`src/rtl/sqg_pkg.sv`:
```
// ============================================================================
// Module      : sqg_pkg
// Description : Shared types, width helpers and address packing for the
//               2x2-sum square-pyramid generator (sqg_pyramid).
// Revision    : 1.0 - initial release
// ============================================================================
`default_nettype none

package sqg_pkg;

    // Sequencer states of the pyramid builder
    typedef enum logic [1:0] {
        ST_IDLE  = 2'd0,
        ST_READ  = 2'd1,
        ST_DRAIN = 2'd2,
        ST_DONE  = 2'd3
    } sqg_state_e;

    // Gap between a level's last read and the next level's first read; it
    // covers the read-data and write-data register stages.
    localparam int DRAIN_CYCLES = 2;

    // Width of a level number able to hold 0..box_idx
    function automatic int lvl_width(input int box_idx);
        return $clog2(box_idx + 1);
    endfunction

    // Full RAM address width: {level, row, col}
    function automatic int addr_width(input int box_idx);
        return lvl_width(box_idx) + 2 * box_idx;
    endfunction

    // Packs {level, row, col}; caller truncates to its address width
    function automatic logic [31:0] pack_addr(input int box_idx, input int lvl,
                                              input int row, input int col);
        return 32'((lvl << (2 * box_idx)) | (row << box_idx) | col);
    endfunction

    // Level count 0 means one level; anything beyond the 1x1 level is cut back
    function automatic int clamp_levels(input int req, input int max_lvl);
        if (req < 1) begin
            return 1;
        end
        if (req > max_lvl) begin
            return max_lvl;
        end
        return req;
    endfunction

endpackage

`default_nettype wire

```
`src/rtl/sqg_quad_acc.sv`:
```
// ============================================================================
// Module      : sqg_quad_acc
// Description : Accumulates the four returned reads of one quad and registers
//               the sum as a RAM write. Optional macro SQG_SAT_EN selects
//               saturating adds; otherwise sums wrap modulo 2^DATA_LEN.
// Revision    : 1.0 - initial release
// ============================================================================
`default_nettype none

module sqg_quad_acc #(
    parameter int DATA_LEN = 8,
    parameter int AW       = 8
) (
    input  logic                clk,
    input  logic                rst_n,
    input  logic                in_valid,
    input  logic [DATA_LEN-1:0] in_data,
    input  logic [AW-1:0]       in_addr,
    input  logic                in_last,
    output logic                wr_en,
    output logic [AW-1:0]       wr_addr,
    output logic [DATA_LEN-1:0] wr_data,
    output logic                lvl_done
);

    logic [1:0]          phase_q,    phase_d;
    logic [DATA_LEN-1:0] acc_q,      acc_d;
    logic                wr_en_q,    wr_en_d;
    logic [AW-1:0]       wr_addr_q,  wr_addr_d;
    logic [DATA_LEN-1:0] wr_data_q,  wr_data_d;
    logic                lvl_done_q, lvl_done_d;
    logic [DATA_LEN-1:0] acc_sum;

    function automatic logic [DATA_LEN-1:0] add_cell(input logic [DATA_LEN-1:0] a,
                                                     input logic [DATA_LEN-1:0] b);
`ifdef SQG_SAT_EN
        logic [DATA_LEN:0] s;
        s = {1'b0, a} + {1'b0, b};
        return s[DATA_LEN] ? {DATA_LEN{1'b1}} : s[DATA_LEN-1:0];
`else
        return a + b;
`endif
    endfunction

    assign acc_sum = add_cell(acc_q, in_data);

    // Phase 0 loads, phases 1-3 add; phase 3 launches the write
    always_comb begin
        phase_d    = phase_q;
        acc_d      = acc_q;
        wr_en_d    = 1'b0;
        wr_addr_d  = wr_addr_q;
        wr_data_d  = wr_data_q;
        lvl_done_d = 1'b0;
        if (in_valid) begin
            phase_d = phase_q + 2'd1;
            acc_d   = (phase_q == 2'd0) ? in_data : acc_sum;
            if (phase_q == 2'd3) begin
                wr_en_d    = 1'b1;
                wr_addr_d  = in_addr;
                wr_data_d  = acc_sum;
                lvl_done_d = in_last;
            end
        end
    end

    // Accumulator and write-stage registers
    always_ff @(posedge clk or negedge rst_n) begin
        if (!rst_n) begin
            phase_q    <= 2'd0;
            acc_q      <= '0;
            wr_en_q    <= 1'b0;
            wr_addr_q  <= '0;
            wr_data_q  <= '0;
            lvl_done_q <= 1'b0;
        end else begin
            phase_q    <= phase_d;
            acc_q      <= acc_d;
            wr_en_q    <= wr_en_d;
            wr_addr_q  <= wr_addr_d;
            wr_data_q  <= wr_data_d;
            lvl_done_q <= lvl_done_d;
        end
    end

    assign wr_en    = wr_en_q;
    assign wr_addr  = wr_addr_q;
    assign wr_data  = wr_data_q;
    assign lvl_done = lvl_done_q;

endmodule

`default_nettype wire

```
`src/rtl/sqg_pyramid.sv`:
```
// ============================================================================
// Module      : sqg_pyramid
// Description : Builds the 2x2-sum pyramid over a 2^BOX_IDX square level 0 in
//               the box-count RAM, level by level, with start/busy/done.
//               Optional macro SQG_SAT_EN: saturating sums (see sqg_quad_acc).
// Revision    : 1.0 - initial release
// ============================================================================
`default_nettype none

module sqg_pyramid
    import sqg_pkg::*;
#(
    parameter int BOX_IDX  = 3,
    parameter int DATA_LEN = 8,
    parameter int LVL_W    = lvl_width(BOX_IDX),
    parameter int AW       = addr_width(BOX_IDX)
) (
    input  logic                clk,
    input  logic                rst_n,
    input  logic                start,
    input  logic [LVL_W-1:0]    cfg_levels,
    output logic                busy,
    output logic                done,
    output logic                lvl_done,
    output logic [LVL_W-1:0]    lvl_idx,
    output logic                rd_en,
    output logic [AW-1:0]       rd_addr,
    input  logic [DATA_LEN-1:0] rd_data,
    output logic                wr_en,
    output logic [AW-1:0]       wr_addr,
    output logic [DATA_LEN-1:0] wr_data
);

    localparam int DRAIN_W = (DRAIN_CYCLES > 1) ? $clog2(DRAIN_CYCLES) : 1;

    sqg_state_e         state_q,   state_d;
    logic [LVL_W-1:0]   lvl_idx_q, lvl_idx_d;
    logic [LVL_W-1:0]   lvl_max_q, lvl_max_d;
    logic [BOX_IDX-1:0] row_q,     row_d;
    logic [BOX_IDX-1:0] col_q,     col_d;
    logic [1:0]         rphase_q,  rphase_d;
    logic [DRAIN_W-1:0] drain_q,   drain_d;
    logic               rvalid_q,  rvalid_d;
    logic [AW-1:0]      dest_q,    dest_d;
    logic               last_q,    last_d;

    logic [BOX_IDX-1:0] side_m1;
    logic               last_quad;
    logic [BOX_IDX-1:0] rd_row;
    logic [BOX_IDX-1:0] rd_col;

    // Output side of level L is 2^(BOX_IDX-L); r and c stay below half the
    // source side, so 2r+p1 / 2c+p0 are a shift with the phase bit appended.
    assign side_m1   = {BOX_IDX{1'b1}} >> lvl_idx_q;
    assign last_quad = (row_q == side_m1) && (col_q == side_m1);
    assign rd_row    = {row_q[BOX_IDX-2:0], rphase_q[1]};
    assign rd_col    = {col_q[BOX_IDX-2:0], rphase_q[0]};

    assign rd_en   = (state_q == ST_READ);
    assign rd_addr = rd_en ? AW'(pack_addr(BOX_IDX, int'(lvl_idx_q) - 1,
                                           int'(rd_row), int'(rd_col))) : '0;

    // Read-side context that travels with the data returned next cycle
    assign rvalid_d = rd_en;
    assign dest_d   = AW'(pack_addr(BOX_IDX, int'(lvl_idx_q), int'(row_q), int'(col_q)));
    assign last_d   = rd_en && (rphase_q == 2'd3) && last_quad;

    // Next-state: quad/raster address walk, drain gap and level stepping
    always_comb begin
        state_d   = state_q;
        lvl_idx_d = lvl_idx_q;
        lvl_max_d = lvl_max_q;
        row_d     = row_q;
        col_d     = col_q;
        rphase_d  = rphase_q;
        drain_d   = drain_q;
        case (state_q)
            ST_IDLE: begin
                if (start) begin
                    lvl_max_d = LVL_W'(clamp_levels(int'(cfg_levels), BOX_IDX));
                    lvl_idx_d = LVL_W'(1);
                    row_d     = '0;
                    col_d     = '0;
                    rphase_d  = 2'd0;
                    state_d   = ST_READ;
                end
            end
            ST_READ: begin
                rphase_d = rphase_q + 2'd1;
                if (rphase_q == 2'd3) begin
                    if (col_q == side_m1) begin
                        col_d = '0;
                        if (row_q == side_m1) begin
                            row_d   = '0;
                            drain_d = '0;
                            state_d = ST_DRAIN;
                        end else begin
                            row_d = row_q + BOX_IDX'(1);
                        end
                    end else begin
                        col_d = col_q + BOX_IDX'(1);
                    end
                end
            end
            ST_DRAIN: begin
                drain_d = drain_q + DRAIN_W'(1);
                if (drain_q == DRAIN_W'(DRAIN_CYCLES - 1)) begin
                    if (lvl_idx_q == lvl_max_q) begin
                        state_d = ST_DONE;
                    end else begin
                        lvl_idx_d = lvl_idx_q + LVL_W'(1);
                        state_d   = ST_READ;
                    end
                end
            end
            ST_DONE: begin
                state_d = ST_IDLE;
            end
            default: begin
                state_d = ST_IDLE;
            end
        endcase
    end

    // Sequencer and read-pipeline registers
    always_ff @(posedge clk or negedge rst_n) begin
        if (!rst_n) begin
            state_q   <= ST_IDLE;
            lvl_idx_q <= '0;
            lvl_max_q <= '0;
            row_q     <= '0;
            col_q     <= '0;
            rphase_q  <= 2'd0;
            drain_q   <= '0;
            rvalid_q  <= 1'b0;
            dest_q    <= '0;
            last_q    <= 1'b0;
        end else begin
            state_q   <= state_d;
            lvl_idx_q <= lvl_idx_d;
            lvl_max_q <= lvl_max_d;
            row_q     <= row_d;
            col_q     <= col_d;
            rphase_q  <= rphase_d;
            drain_q   <= drain_d;
            rvalid_q  <= rvalid_d;
            dest_q    <= dest_d;
            last_q    <= last_d;
        end
    end

    assign busy    = (state_q == ST_READ) || (state_q == ST_DRAIN);
    assign done    = (state_q == ST_DONE);
    assign lvl_idx = lvl_idx_q;

    sqg_quad_acc #(
        .DATA_LEN (DATA_LEN),
        .AW       (AW)
    ) u_quad_acc (
        .clk      (clk),
        .rst_n    (rst_n),
        .in_valid (rvalid_q),
        .in_data  (rd_data),
        .in_addr  (dest_q),
        .in_last  (last_q),
        .wr_en    (wr_en),
        .wr_addr  (wr_addr),
        .wr_data  (wr_data),
        .lvl_done (lvl_done)
    );

endmodule

`default_nettype wire

```
`config.mk`:
```
export PLATFORM = asap7
export DESIGN_NAME = sqg_pyramid
export DESIGN_NICKNAME = d
export VERILOG_FILES = /design/src/rtl/sqg_pkg.sv /design/src/rtl/sqg_quad_acc.sv /design/src/rtl/sqg_pyramid.sv
export SDC_FILE = /design/constraint.sdc
export NUM_CORES = 1
export LEC_CHECK = 0
export BUFFER_PORTS_ARGS = -buffer_cell BUFx3_ASAP7_75t_R
export CAP_MARGIN = 20
export CORE_AREA = 1 1 13.4 13.6
export CORNER = BC
export DETAILED_ROUTE_END_ITERATION = 16
export DIE_AREA = 0 0 14.4 14.6
export GPL_TIMING_DRIVEN = 0
export PLACE_DENSITY = 0.55
export SYNTH_ARGS = -nofsm -noshare
export SYNTH_HDL_FRONTEND = slang
export SYNTH_HIERARCHICAL = 1
export SYNTH_MINIMUM_KEEP_SIZE = 0
export SYNTH_SLANG_ARGS = --single-unit
```
`constraint.sdc`:
```
# times in ps, capacitances in fF
create_clock -name clk -period 240 [get_ports clk]
set_clock_uncertainty 10 [all_clocks]
set_input_delay 72 -clock clk [delete_from_list [all_inputs] [get_ports clk]]
set_output_delay 72 -clock clk [all_outputs]
set_load 0.5 [all_outputs]
```
==> results.tsv, run 1 <==
stage	metric	value	unit
status	status	complete, but fails checks	
status	violations	negative setup slack	
clock_tree	cts_sinks	53	
routing	wl	970	um
floorplanning	die-area	210	um2
power_and_ir_drop	leakage	36.0	nW
worst_setup_path	start_kind	flop	
clock_tree	clk_pin_slew	25	ps
logic_synthesis	async_flop_share	100	%
routing	avgRoutedWirePerCell	1.71	um
logic_synthesis	synth-compound-area-share	18.7	%
global_route	grt-ovfl-total	0	
finish	nets	487	
timing	tns	-12.6	ps
finish	final_layout_size_suffix_gt1_share	38.6	%
logic_synthesis	synth_top_area_cell	DFFASRHQNx1	
logic_synthesis	synth_comb_area_leader	simple AND/OR/NAND/NOR gates	
clock_tree	htreeDepth	2	
clock_tree	cts_tree	done	
global_route	grt_pass1_vias	3233	
timing	setup_viol	7	
logic_synthesis	synthDistinctLibCells	48	
logic_synthesis	synth_top_area_share	40.5	%
logic_synthesis	ys_top_cells_by_count	DFFASRHQNx1 (53), INVx1 (52), AO21x1 (29)	
routing	drtIter0Drc	39	
floorplanning	io-pin-count	44	
worst_setup_path	end_kind	output pin	
logic_synthesis	synthTopCellsByArea	DFFASRHQNx1 (40%), AO21x1 (5.1%), NAND2x1 (4.8%)	
floorplanning	core_area	154	um2
floorplanning	dieWidth	14.4	um
timing	finalCritPeriodShare	101	%
placement	port_buffers	42	
routing	remaining_drc_errors	0	
global_route	m3_usage	11.8	%
timing	hold_viol	0	
finish	nFillCells	798	
worst_hold_path	min_path_type	in2reg	
global_route	grtUsagem4	1.93	%
placement	dpl_worst_slack	-28.0	ps
global_route	busiest_layer	M2	
power_and_ir_drop	power_density	35500	nW/um2
floorplanning	start_util	32.3	%
timing	tightest_slew	131	ps
finish	area_growth	22.5	%
worst_setup_path	criticalPathCategory	reg2out	
logic_synthesis	synth.yosys.seq_area_share	40.5	%
global_route	grt_pass1_wl	1.58	mm
worst_setup_path	path_max_fanout	6	
worst_setup_path	cp.arrival	161	ps
routing	vias	3399	
logic_synthesis	synth.most_common_cell	DFFASRHQNx1	
clock_tree	cts_buffers	5	
clock_tree	cts_root_buffer	BUFx4	
logic_synthesis	synthFlopType	DFFASRHQNx1	
clock_tree	clock_path_buffers	2	
floorplanning	die_y	14.6	um
global_route	grt_max_degree	54	
logic_synthesis	synth_xor_area_share	6.46	%
global_route	track_usage	5.86	%
finish	regArea	20.1	um2
timing	drv_slew	0	
finish	diodes	0	
power_and_ir_drop	p_total	2.16	mW
worst_setup_path	critical_path_required	158	ps
timing	fin_ws	-3.25	ps
floorplanning	rows	46	
logic_synthesis	ys_ff_latch	53	
logic_synthesis	synth.avg_cell_area	0.139	um2
routing	drtAntennaViolNets	0	
clock_tree	clk_latency	47	ps
timing	max_freq	4110	MHz
global_route	grtUsagem2	13.2	%
logic_synthesis	syn_inst	358	
timing	slew_headroom	58.9	%
run	maxCapViolCount	0	
clock_tree	holdBufCountCts	0	
placement	dp_hpwl	696	um
logic_synthesis	synth_area	49.6	um2
power_and_ir_drop	ir_drop	6490	uV
logic_synthesis	synth-simple-area-share	21.8	%
routing	vias_per_cell	6.01	
logic_synthesis	yosysWarnings	33	
timing	rsz0062_at_grt	yes	
logic_synthesis	synthAdderAreaFrac	1.47	%
timing	fin_crit	243	ps
placement	gp_congestion	0.522	
routing	first_pass_iters	2	
finish	multi_input_area	24.1	um2
-- logic make-up after synthesis --
group | after synthesis
buffers and inverters | 81
xor gates and xnor gates | 20
adders and majority gates | 5
AOI/OAI and AO/OA | 80
DFF | 53
other | 2
and+or+nand+nor | 117
-- placed cells by master (no fill, tap or decap), types with 3 or more instances in the layout --
master / synthesis / routed
BUFx6f: 10 / 11
OR4x1: 7 / 7
NOR2x1: 11 / 11
NAND2x1: 27 / 27
AOI21x1: 6 / 6
BUFx3: 1 / 56
BUFx4: 0 / 5
DFFASRHQNx1: 53 / 53
INVx2: 3 / 3
XOR2x2: 6 / 6
INVx3: 3 / 3
AND3x1: 15 / 15
AND4x1: 4 / 4
INVx1: 52 / 52
OAI21x1: 4 / 4
AO21x1: 29 / 29
INVx4: 3 / 3
AND2x2: 25 / 24
TIEHIx1: 2 / 53
OA21x2: 13 / 13
OA222x2: 3 / 3
MAJx2: 4 / 4
OR3x1: 14 / 14
OA211x2: 9 / 9
BUFx2: 5 / 5
XNOR2x2: 14 / 14
AO22x1: 3 / 3
-- path summary, 6_finish.rpt --
path	startpoint	endpoint	slack, ps	cells after the start
worst max-delay path	col_q[0]$_DFFE_PN0P_	rd_addr[1]	-3	3
worst min-delay path	cfg_levels[1]	lvl_max_q[1]$_DFFE_PN0P_	26	2
worst max register to register	u_quad_acc/acc_q[0]$_DFFE_PN0P_	u_quad_acc/acc_q[6]$_DFFE_PN0P_	8	8
worst min register to register	lvl_max_q[0]$_DFFE_PN0P_	lvl_max_q[0]$_DFFE_PN0P_	32	1
max in group asynchronous	rst_n	rphase_q[0]$_DFFE_PN0P_	158	1
min in group asynchronous	rst_n	u_quad_acc/wr_data[4]$_DFFE_PN0P_	32	1
-- flip-flops by register name (all words and copies together) (netlist names), 2 cells and up --
| register | flops |
|---|---|
| col_q | 3 |
| dest_q | 8 |
| lvl_idx | 2 |
| lvl_max_q | 2 |
| row_q | 3 |
| rphase_q | 2 |
| state_q | 2 |
| u_quad_acc/acc_q | 8 |
| u_quad_acc/phase_q | 2 |
| u_quad_acc/wr_addr | 8 |
| u_quad_acc/wr_data | 8 |
-- worst max-delay path, cell delays in order, from the launching register on --
cell and delay (ps):
DFFASRHQNx1 60, INVx1 21, AND3x1 20, BUFx3 12
-- report_power, final --
group / total (mW) / leakage (nW) / internal (mW) / switching (mW)
logic: 1.32 / 29.2 / 0.748 / 0.573
clock network: 0.206 / 0.766 / 0.0914 / 0.115
registers: 0.629 / 6.11 / 0.513 / 0.117
total: 2.16 / 36.0 / 1.35 / 0.805
-- repair_timing --
item / 4_1_cts / 5_1_grt
pin swaps: 6 / 1
setup buffers: 10 / 4
endpoints found under the setup margin: 13 / 10
gates resized for setup: 2 / 1
gates cloned: 0 / 1
-- layout make-up --
cell class | count | area share [%]
multi-input cells | 222 | 39.6
flip-flops and latches | 53 | 33.1
repair buffers | 57 | 8.35
inverters | 62 | 4.99
well taps | 92 | 4.41
plain buffers | 19 | 4.20
tie cells | 53 | 3.81
clock buffers | 7 | 1.42
clock inverters | 1 | 0.168
-- layer usage --
| layer | routed length (um) | up-vias |
|---|---|---|
| M3 | 472 | 112 |
| M2 | 423 | 1902 |
| M7 | 0 | - |
| M5 | 23 | 0 |
| M1 | - | 1357 |
| M4 | 51 | 28 |
| M6 | 0 | 0 |
-- metrics by stage --
stage | cell area (um2) | instances | hold WS [ps] | util, %
floorplan | 51.9 | 409 | 29.4 | -
global placement | 58.3 | 543 | 31.2 | 37.9
detailed placement | 58.3 | 543 | 32.0 | 37.9
CTS | 60.3 | 561 | 24.5 | 39.3
global route | 60.8 | 566 | 22.8 | 39.6
finish | 60.8 | 566 | 26.2 | 39.6
Power figures use the tool's default switching activity.
==> run 2: changes to the inputs <==
--- a/config.mk
+++ b/config.mk
@@ -5,14 +5,15 @@
 export SDC_FILE = /design/constraint.sdc
 export NUM_CORES = 1
 export LEC_CHECK = 0
+export ABC_AREA = 1
 export BUFFER_PORTS_ARGS = -buffer_cell BUFx3_ASAP7_75t_R
 export CAP_MARGIN = 20
-export CORE_AREA = 1 1 13.4 13.6
+export CORE_AREA = 1 1 12.9 13.1
 export CORNER = BC
 export DETAILED_ROUTE_END_ITERATION = 16
-export DIE_AREA = 0 0 14.4 14.6
+export DIE_AREA = 0 0 13.9 14.1
 export GPL_TIMING_DRIVEN = 0
-export PLACE_DENSITY = 0.55
+export PLACE_DENSITY = 0.56
 export SYNTH_ARGS = -nofsm -noshare
 export SYNTH_HDL_FRONTEND = slang
 export SYNTH_HIERARCHICAL = 1
==> run 2 against run 1 <==
  * The flow still finishes with violations (negative setup slack)
  * Critical endpoint is now rd_addr[5]
  * Global-route usage decreased by 0.51 points
  * Sequential share of layout area rose by 2.2 points
  * Non-clock buffer count down 7
  * Register-to-register slack better by 8 ps
  * Synthesized cell count shrank 5.3%
  * Via count is 12% lower
  * Routed wire length decreased by 16%
  * Setup slack worse by 5.5 ps
  * Sequential cell count unchanged
==> results.tsv, run 2 <==
stage	metric	value	unit	change
run	maxCapViolCount	0		unchanged
status	status	complete, but fails checks		
floorplanning	io-pin-count	44		unchanged
logic_synthesis	synth.most_common_cell	INVx1		
floorplanning	die_y	14.1	um	-3.4%
clock_tree	clock_path_buffers	2		unchanged
timing	hold_viol	0		unchanged
worst_setup_path	crit_chain	INVx3 > NAND2x2 > BUFx6f > NOR2x1 > BUFx3		
routing	wl	818	um	-16%
timing	setup_viol	9		+2
worst_setup_path	reg2reg_depth	10		+2
finish	nets	469		-3.7%
finish	utilization	40.6	%	+1.0 points
logic_synthesis	synth_top_area_share	43.8	%	+3.3 points
clock_tree	cts_sinks	53		unchanged
clock_tree	clk_latency	46	ps	about the same
clock_tree	clk_pin_slew	24	ps	about the same
clock_tree	cts_buffers	5		unchanged
global_route	grt-ovfl-total	0		unchanged
timing	fin_crit	249	ps	+5.45 ps
finish	nFillCells	758		-5.0%
worst_setup_path	critical_path.startpoint	state_q[0]$_DFFE_PN0P_		
timing	finalCritPeriodShare	104	%	+2.3 points
timing	tightest_slew	132	ps	+0.528 ps
timing	rsz0062_at_grt	yes		
logic_synthesis	synth_area	45.8	um2	-7.6%
placement	port_buffers	43		+2.4%
timing	fin_ws	-8.71	ps	-5.45 ps
logic_synthesis	ys_top_cells_by_count	INVx1 (74), DFFASRHQNx1 (53), NOR2x1 (40)		
clock_tree	cts_tree	done		
timing	max_freq	4020	MHz	-2.2%
placement	dp_hpwl	611	um	-12%
timing	drv_slew	0		unchanged
logic_synthesis	syn_inst	339		-5.3%
logic_synthesis	synthTopCellsByArea	DFFASRHQNx1 (44%), NOR2x1 (7.6%), INVx1 (7.1%)		
finish	layout_commonest_cell	INVx1		
worst_setup_path	cpPeakStageDelay	51	ps	-9 ps
routing	m2Wirelength	335	um	-21%
worst_setup_path	r2r-end	col_q[0]$_DFFE_PN0P_		
placement	gp_congestion	0.533		+2.1%
floorplanning	core_area	140	um2	-8.5%
power_and_ir_drop	p_total	764	uW	-65%
worst_hold_path	min_path_type	in2reg		
routing	avgRoutedWirePerCell	1.50	um	-12%
worst_setup_path	critical_path_required	158	ps	about the same
global_route	track_usage	5.35	%	-0.51 points
global_route	grt_max_degree	54		unchanged
worst_setup_path	slowest_stage	DFFASRHQNx1		
floorplanning	dieWidth	13.9	um	-3.5%
timing	slew_headroom	58.8	%	-0.16 points
routing	route.m3.wl	414	um	-12%
logic_synthesis	synth.yosys.seq_area_share	43.8	%	+3.3 points
worst_setup_path	rrSetupSlack	16	ps	+8 ps
logic_synthesis	ys_ff_latch	53		unchanged
global_route	grt_pass1_wl	1.35	mm	-15%
routing	first_pass_iters	3		+1
logic_synthesis	async_flop_share	100	%	unchanged
clock_tree	cts_root_buffer	BUFx4		
status	violations	negative setup slack		
floorplanning	start_util	32.6	%	+0.32 points
power_and_ir_drop	leakage	33.3	nW	-7.5%
clock_tree	holdBufCountCts	0		unchanged
worst_setup_path	end_kind	output pin		
worst_setup_path	start_kind	flop		
worst_setup_path	path_max_fanout	5		-1
routing	remaining_drc_errors	0		unchanged
logic_synthesis	synthFlopType	DFFASRHQNx1		
routing	dr_wl_m4	51	um	unchanged
finish	area_growth	24.3	%	
worst_setup_path	cp.arrival	167	ps	+5 ps
routing	vias_per_cell	5.50		-8.4%
finish	final_cell_mix	INVx1 (71), BUFx3 (55), DFFASRHQNx1 (53), TIEHIx1 (53), NOR2x1 (40)		
power_and_ir_drop	power_density	13400	nW/um2	-62%
logic_synthesis	synthDistinctLibCells	35		-27%
global_route	grt_pass1_vias	2906		-10%
routing	drtIter0Drc	50		+28%
logic_synthesis	synth.avg_cell_area	0.135	um2	-2.4%
routing	vias	2992		-12%
routing	drtAntennaViolNets	0		unchanged
power_and_ir_drop	ir_drop	3510	uV	-46%
worst_setup_path	criticalPathCategory	reg2out		
logic_synthesis	synth_top_area_cell	DFFASRHQNx1		
worst_setup_path	crit_end	rd_addr[5]		
finish	diodes	0		unchanged
clock_tree	htreeDepth	2		unchanged
logic_synthesis	yosysWarnings	33		unchanged
floorplanning	die-area	196	um2	-6.8%
floorplanning	rows	44		-4.3%
finish	final_layout_size_suffix_gt1_share	28.7	%	-9.9 points
worst_setup_path	reg2reg_from	state_q[0]$_DFFE_PN0P_		
-- run 2: changes by cell type after synthesis, moves of 9 or more --
cell | previous run | this run
NOR2x1 | 11 | 40
INVx1 | 52 | 74
OAI21x1 | 4 | 25
AND2x2 | 25 | 9
AO21x1 | 29 | 14
OR3x1 | 14 | 1
OA21x2 | 13 | 2
NAND2x1 | 27 | 36
XNOR2x2 | 14 | 5
-- run 2: layout make-up --
cell class                      count  area, um2  share of cell area, %
Tie cell                           53       2.32                   4.07
Clock inverter                      2      0.204                  0.358
Buffer                             11       1.11                   1.94
Multi-Input combinational cell    193       21.0                   36.9
Timing Repair Buffer               58       5.31                   9.31
Clock buffer                        6      0.685                   1.20
Inverter                           80       3.69                   6.47
Sequential cell                    53       20.1                   35.3
Tap cell                           88       2.57                   4.50
-- run 2: worst max-delay path: cells and delay by family (launching register included) --
| kind | cells | cell delay, ps |
|---|---|---|
| AND/OR/NAND/NOR | 2 | 24 |
| flip-flops | 1 | 51 |
| buffers and inverters | 3 | 44 |
-- run 2: logic make-up after synthesis --
| group | synth area share, % |
|---|---|
| AO/OA/AOI/OAI | 15.5 |
| XOR/XNOR | 7.82 |
| adder cells (fa/ha/maj) | 0.445 |
| buffers and inverters | 10.1 |
| flip-flops | 43.8 |
| other | 0.191 |
| AND/OR/NAND/NOR | 22.1 |
-- run 2: power breakdown --
group / switching (mW) / internal (mW) / leakage [nW] / total (mW)
combinational: 0.131 / 0.126 / 26.7 / 0.257
clock: 0.117 / 0.0764 / 0.696 / 0.193
sequential: 0.0233 / 0.290 / 5.94 / 0.313
total: 0.272 / 0.492 / 33.3 / 0.764
-- run 2: timing repair --
| action | in CTS | in global routing |
|---|---|---|
| setup endpoints to repair | 11 | 12 |
| hold endpoints to repair | 0 | 0 |
| gates resized for setup | 10 | 3 |
| pin swaps | 2 | 1 |
| setup buffers | 10 | 4 |
| gates cloned | 1 | 0 |
-- run 2: per-layer routing --
layer | global-route usage (%) | vias up | share of wire, %
M1 | - | 1182 | -
M2 | 11.7 | 1668 | 41
M3 | 11.2 | 116 | 51
M4 | 1.86 | 26 | 6.2
M5 | 1.16 | 0 | 2.0
M6 | 0 | 0 | 0
M7 | 0 | - | 0
-- run 2: worst min-delay path by stage --
stage,startpoint,endpoint,slack (ps),depth (start not counted)
after floorplan,lvl_max_q[0]$_DFFE_PN0P_,lvl_max_q[0]$_DFFE_PN0P_,30,1
after global placement,lvl_max_q[0]$_DFFE_PN0P_,lvl_max_q[0]$_DFFE_PN0P_,33,1
after detailed placement,lvl_max_q[0]$_DFFE_PN0P_,lvl_max_q[0]$_DFFE_PN0P_,33,1
after CTS,cfg_levels[0],lvl_max_q[0]$_DFFE_PN0P_,23,3
after global routing,cfg_levels[0],lvl_max_q[0]$_DFFE_PN0P_,22,3
final,cfg_levels[0],lvl_max_q[0]$_DFFE_PN0P_,24,3
-- run 2: through the flow --
| step | std cells | cell area [um2] | hold WS [ps] | setup WS (ps) | TNS (ps) |
|---|---|---|---|---|---|
| floorplan | 390 | 48.1 | 30.5 | 37.8 | 0 |
| global placement | 521 | 54.4 | 32.8 | 14.1 | 0 |
| detailed placement | 521 | 54.4 | 33.2 | 14.2 | 0 |
| CTS | 540 | 56.6 | 22.7 | -9.66 | -80.3 |
| global route | 544 | 57.0 | 21.9 | -15.5 | -132 |
| finish | 544 | 57.0 | 23.6 | -8.71 | -65.9 |
==> run 3: changes to the inputs <==
--- a/config.mk
+++ b/config.mk
@@ -14,6 +14,7 @@
 export DIE_AREA = 0 0 13.9 14.1
 export GPL_TIMING_DRIVEN = 0
 export PLACE_DENSITY = 0.56
+export SKIP_CTS_REPAIR_TIMING = 1
 export SYNTH_ARGS = -nofsm -noshare
 export SYNTH_HDL_FRONTEND = slang
 export SYNTH_HIERARCHICAL = 1
==> run 3 against run 2 <==
  * The run still ends with negative setup slack unresolved
  * Routed wire length shrank 1.3%
  * First-iteration DRC count shrank 10%
  * Critical path depth is the same
  * Non-clock buffer count shrank 7
  * Total power is essentially flat
  * Global-route usage shrank 0.12 points
  * Via count shrank 0.13%
  * Critical path type unchanged
  * Critical endpoint unchanged
  * Largest cell class unchanged
  * Highest routed layer unchanged
==> results.tsv, run 3 (synthesis results as in run 2) <==
stage	metric	value	unit	change
status	status	complete, but fails checks		
status	violations	negative setup slack		
worst_hold_path	min_path_type	in2reg		
worst_setup_path	end_kind	output pin		
power_and_ir_drop	p_sw_share	35.6	%	about the same
timing	drv_slew	0		unchanged
run	maxCapViolCount	0		unchanged
finish	diodes	0		unchanged
finish	final_cell_mix	INVx1 (73), DFFASRHQNx1 (53), TIEHIx1 (53)		
timing	finalCritPeriodShare	108	%	+3.9 points
routing	drtAntennaViolNets	0		unchanged
finish	utilization	40.0	%	-0.55 points
global_route	track_usage	5.23	%	-0.12 points
finish	finalInstanceArea	56.2	um2	-1.4%
floorplanning	die_y	14.1	um	unchanged
timing	tightest_slew	129	ps	-2.48 ps
timing	fin_crit	258	ps	+9.36 ps
timing	fin_ws	-18.1	ps	-9.36 ps
clock_tree	clk_pin_slew	23	ps	about the same
timing	hold_viol	0		unchanged
floorplanning	die-area	196	um2	unchanged
global_route	grt_max_degree	54		unchanged
clock_tree	cts_sinks	53		unchanged
placement	dp_hpwl	611	um	unchanged
placement	gp_congestion	0.533		unchanged
floorplanning	io-pin-count	44		unchanged
timing	tns	-163	ps	-96.7 ps
global_route	grt_pass1_wl	1.32	mm	-2.3%
global_route	grt_pass1_vias	2813		-3.2%
timing	rsz0062_at_grt	yes		
worst_setup_path	r2r-end	col_q[0]$_DFFE_PN0P_		
placement	port_buffers	43		unchanged
power_and_ir_drop	power.internal	492	uW	about the same
worst_setup_path	start_kind	flop		
routing	first_pass_iters	3		unchanged
floorplanning	dieWidth	13.9	um	unchanged
routing	vias_per_cell	5.56		+1.2%
worst_setup_path	crit_buf_inv	3		unchanged
worst_hold_path	hold_start	cfg_levels[0]		
worst_setup_path	reg2reg_from	state_q[0]$_DFFE_PN0P_		
finish	regArea	20.1	um2	unchanged
finish	nFillCells	756		-0.26%
worst_setup_path	critical_path_required	158	ps	about the same
clock_tree	htreeDepth	2		unchanged
worst_setup_path	slowest_stage	DFFASRHQNx1		
routing	remaining_drc_errors	0		unchanged
worst_setup_path	criticalPathCategory	reg2out		
worst_setup_path	cpPeakStageDelay	56	ps	+4 ps
power_and_ir_drop	power_density	13600	nW/um2	+1.4%
clock_tree	cts_buffers	5		unchanged
power_and_ir_drop	power.switching	272	uW	about the same
worst_setup_path	crit_family	flip-flops		
finish	final_layout_size_suffix_gt1_share	27.2	%	-1.6 points
routing	avgRoutedWirePerCell	1.50	um	about the same
placement	post-place-cells	521		unchanged
worst_setup_path	cp.arrival	176	ps	+9 ps
routing	wl	807	um	-1.3%
clock_tree	cts_root_buffer	BUFx4		
power_and_ir_drop	p_comb_share	33.7	%	about the same
worst_setup_path	path_max_fanout	5		unchanged
clock_tree	clk_latency	46	ps	about the same
finish	final_cell_count_no_fill	537		-1.3%
worst_setup_path	rrSetupSlack	20	ps	+4 ps
timing	max_freq	3870	MHz	-3.6%
power_and_ir_drop	power_frac_clock	25.3	%	about the same
worst_setup_path	reg2reg_depth	9		-1
routing	drtIter0Drc	45		-10%
power_and_ir_drop	ir_drop	3500	uV	-0.36%
clock_tree	cts_tree	done		
worst_hold_path	holdPathStages	3		unchanged
floorplanning	core_area	140	um2	unchanged
finish	layout_commonest_cell	INVx1		
worst_setup_path	crit_chain	INVx3 > NAND2x2 > BUFx6f > NOR2x1 > BUFx3		
global_route	grt-ovfl-total	0		unchanged
timing	setup_viol	10		+1
finish	multi_input_area	21.0	um2	unchanged
clock_tree	clock_path_buffers	2		unchanged
timing	slew_headroom	59.6	%	+0.78 points
power_and_ir_drop	seq_power_share	41.0	%	about the same
power_and_ir_drop	leakage	32.0	nW	-4.1%
floorplanning	start_util	32.6	%	unchanged
finish	area_growth	22.6	%	
routing	vias	2988		-0.13%
floorplanning	rows	44		unchanged
placement	dpl_cell_area	54.4	um2	unchanged
worst_hold_path	whs_endpoint	lvl_max_q[0]$_DFFE_PN0P_		
finish	nets	462		-1.5%
==> run 3: layout make-up <==
| type | count | share of cell area (%) |
|---|---|---|
| Multi-Input combinational cell | 193 | 37.4 |
| Sequential cell | 53 | 35.7 |
| Inverter | 80 | 6.48 |
| Clock buffer | 6 | 1.22 |
| Timing Repair Buffer | 51 | 8.20 |
| Tap cell | 88 | 4.56 |
| Clock inverter | 2 | 0.363 |
| Buffer | 11 | 1.92 |
| Tie cell | 53 | 4.12 |
==> run 3: how the worst max path moves through the flow <==
stage | from | slack (ps) | cells past startpoint | end
after floorplan | rd_data[0] | 38 | 8 | u_quad_acc/acc_q[4]$_DFFE_PN0P_
after global placement | rd_data[0] | 14 | 9 | u_quad_acc/acc_q[4]$_DFFE_PN0P_
after detailed placement | rd_data[0] | 14 | 9 | u_quad_acc/acc_q[4]$_DFFE_PN0P_
after CTS | state_q[0]$_DFFE_PN0P_ | -37 | 5 | rd_addr[7]
after global routing | state_q[0]$_DFFE_PN0P_ | -25 | 5 | rd_addr[2]
final | state_q[0]$_DFFE_PN0P_ | -18 | 5 | rd_addr[5]
==> run 3: metrics by stage <==
step	worst slack [ps]	power, mW	hold WS, ps
after CTS	-36.5	0.771	22.7
after detailed placement	14.2	0.580	33.2
after floorplan	37.8	0.514	30.5
final	-18.1	0.764	23.9
after global routing	-24.6	0.794	22.6
after global placement	14.1	0.579	32.8
==> run 3: worst register-to-register path: stages, from the launching register on <==
cell and delay, ps:
DFFASRHQNx1 56, INVx3 15, NAND2x2 19, BUFx3 18, NOR2x2 7, BUFx3 16
NAND2x2 11, NAND2x2 12, NAND2x2 23, AND3x1 24
==> run 3: power groups by stage <==
| stage | sequential (mW) | clock (mW) | combinational, mW |
|---|---|---|---|
| global route | 0.316 | 0.206 | 0.272 |
| CTS | 0.314 | 0.198 | 0.259 |
| detailed placement | 0.322 | 0 | 0.259 |
| floorplan | 0.319 | 0 | 0.194 |
| finish | 0.313 | 0.193 | 0.257 |
| global placement | 0.322 | 0 | 0.257 |
==> run 3: routing by layer <==
| metal | global-route usage, % | vias to the layer above | wire (um) | share of wire (%) |
|---|---|---|---|---|
| M7 | 0 | - | 0 | 0 |
| M6 | 0 | 0 | 0 | 0 |
| M5 | 1.16 | 0 | 16 | 2.0 |
| M4 | 1.92 | 26 | 56 | 6.9 |
| M3 | 10.8 | 116 | 407 | 50 |
| M2 | 11.5 | 1678 | 326 | 40 |
| M1 | - | 1168 | - | - |
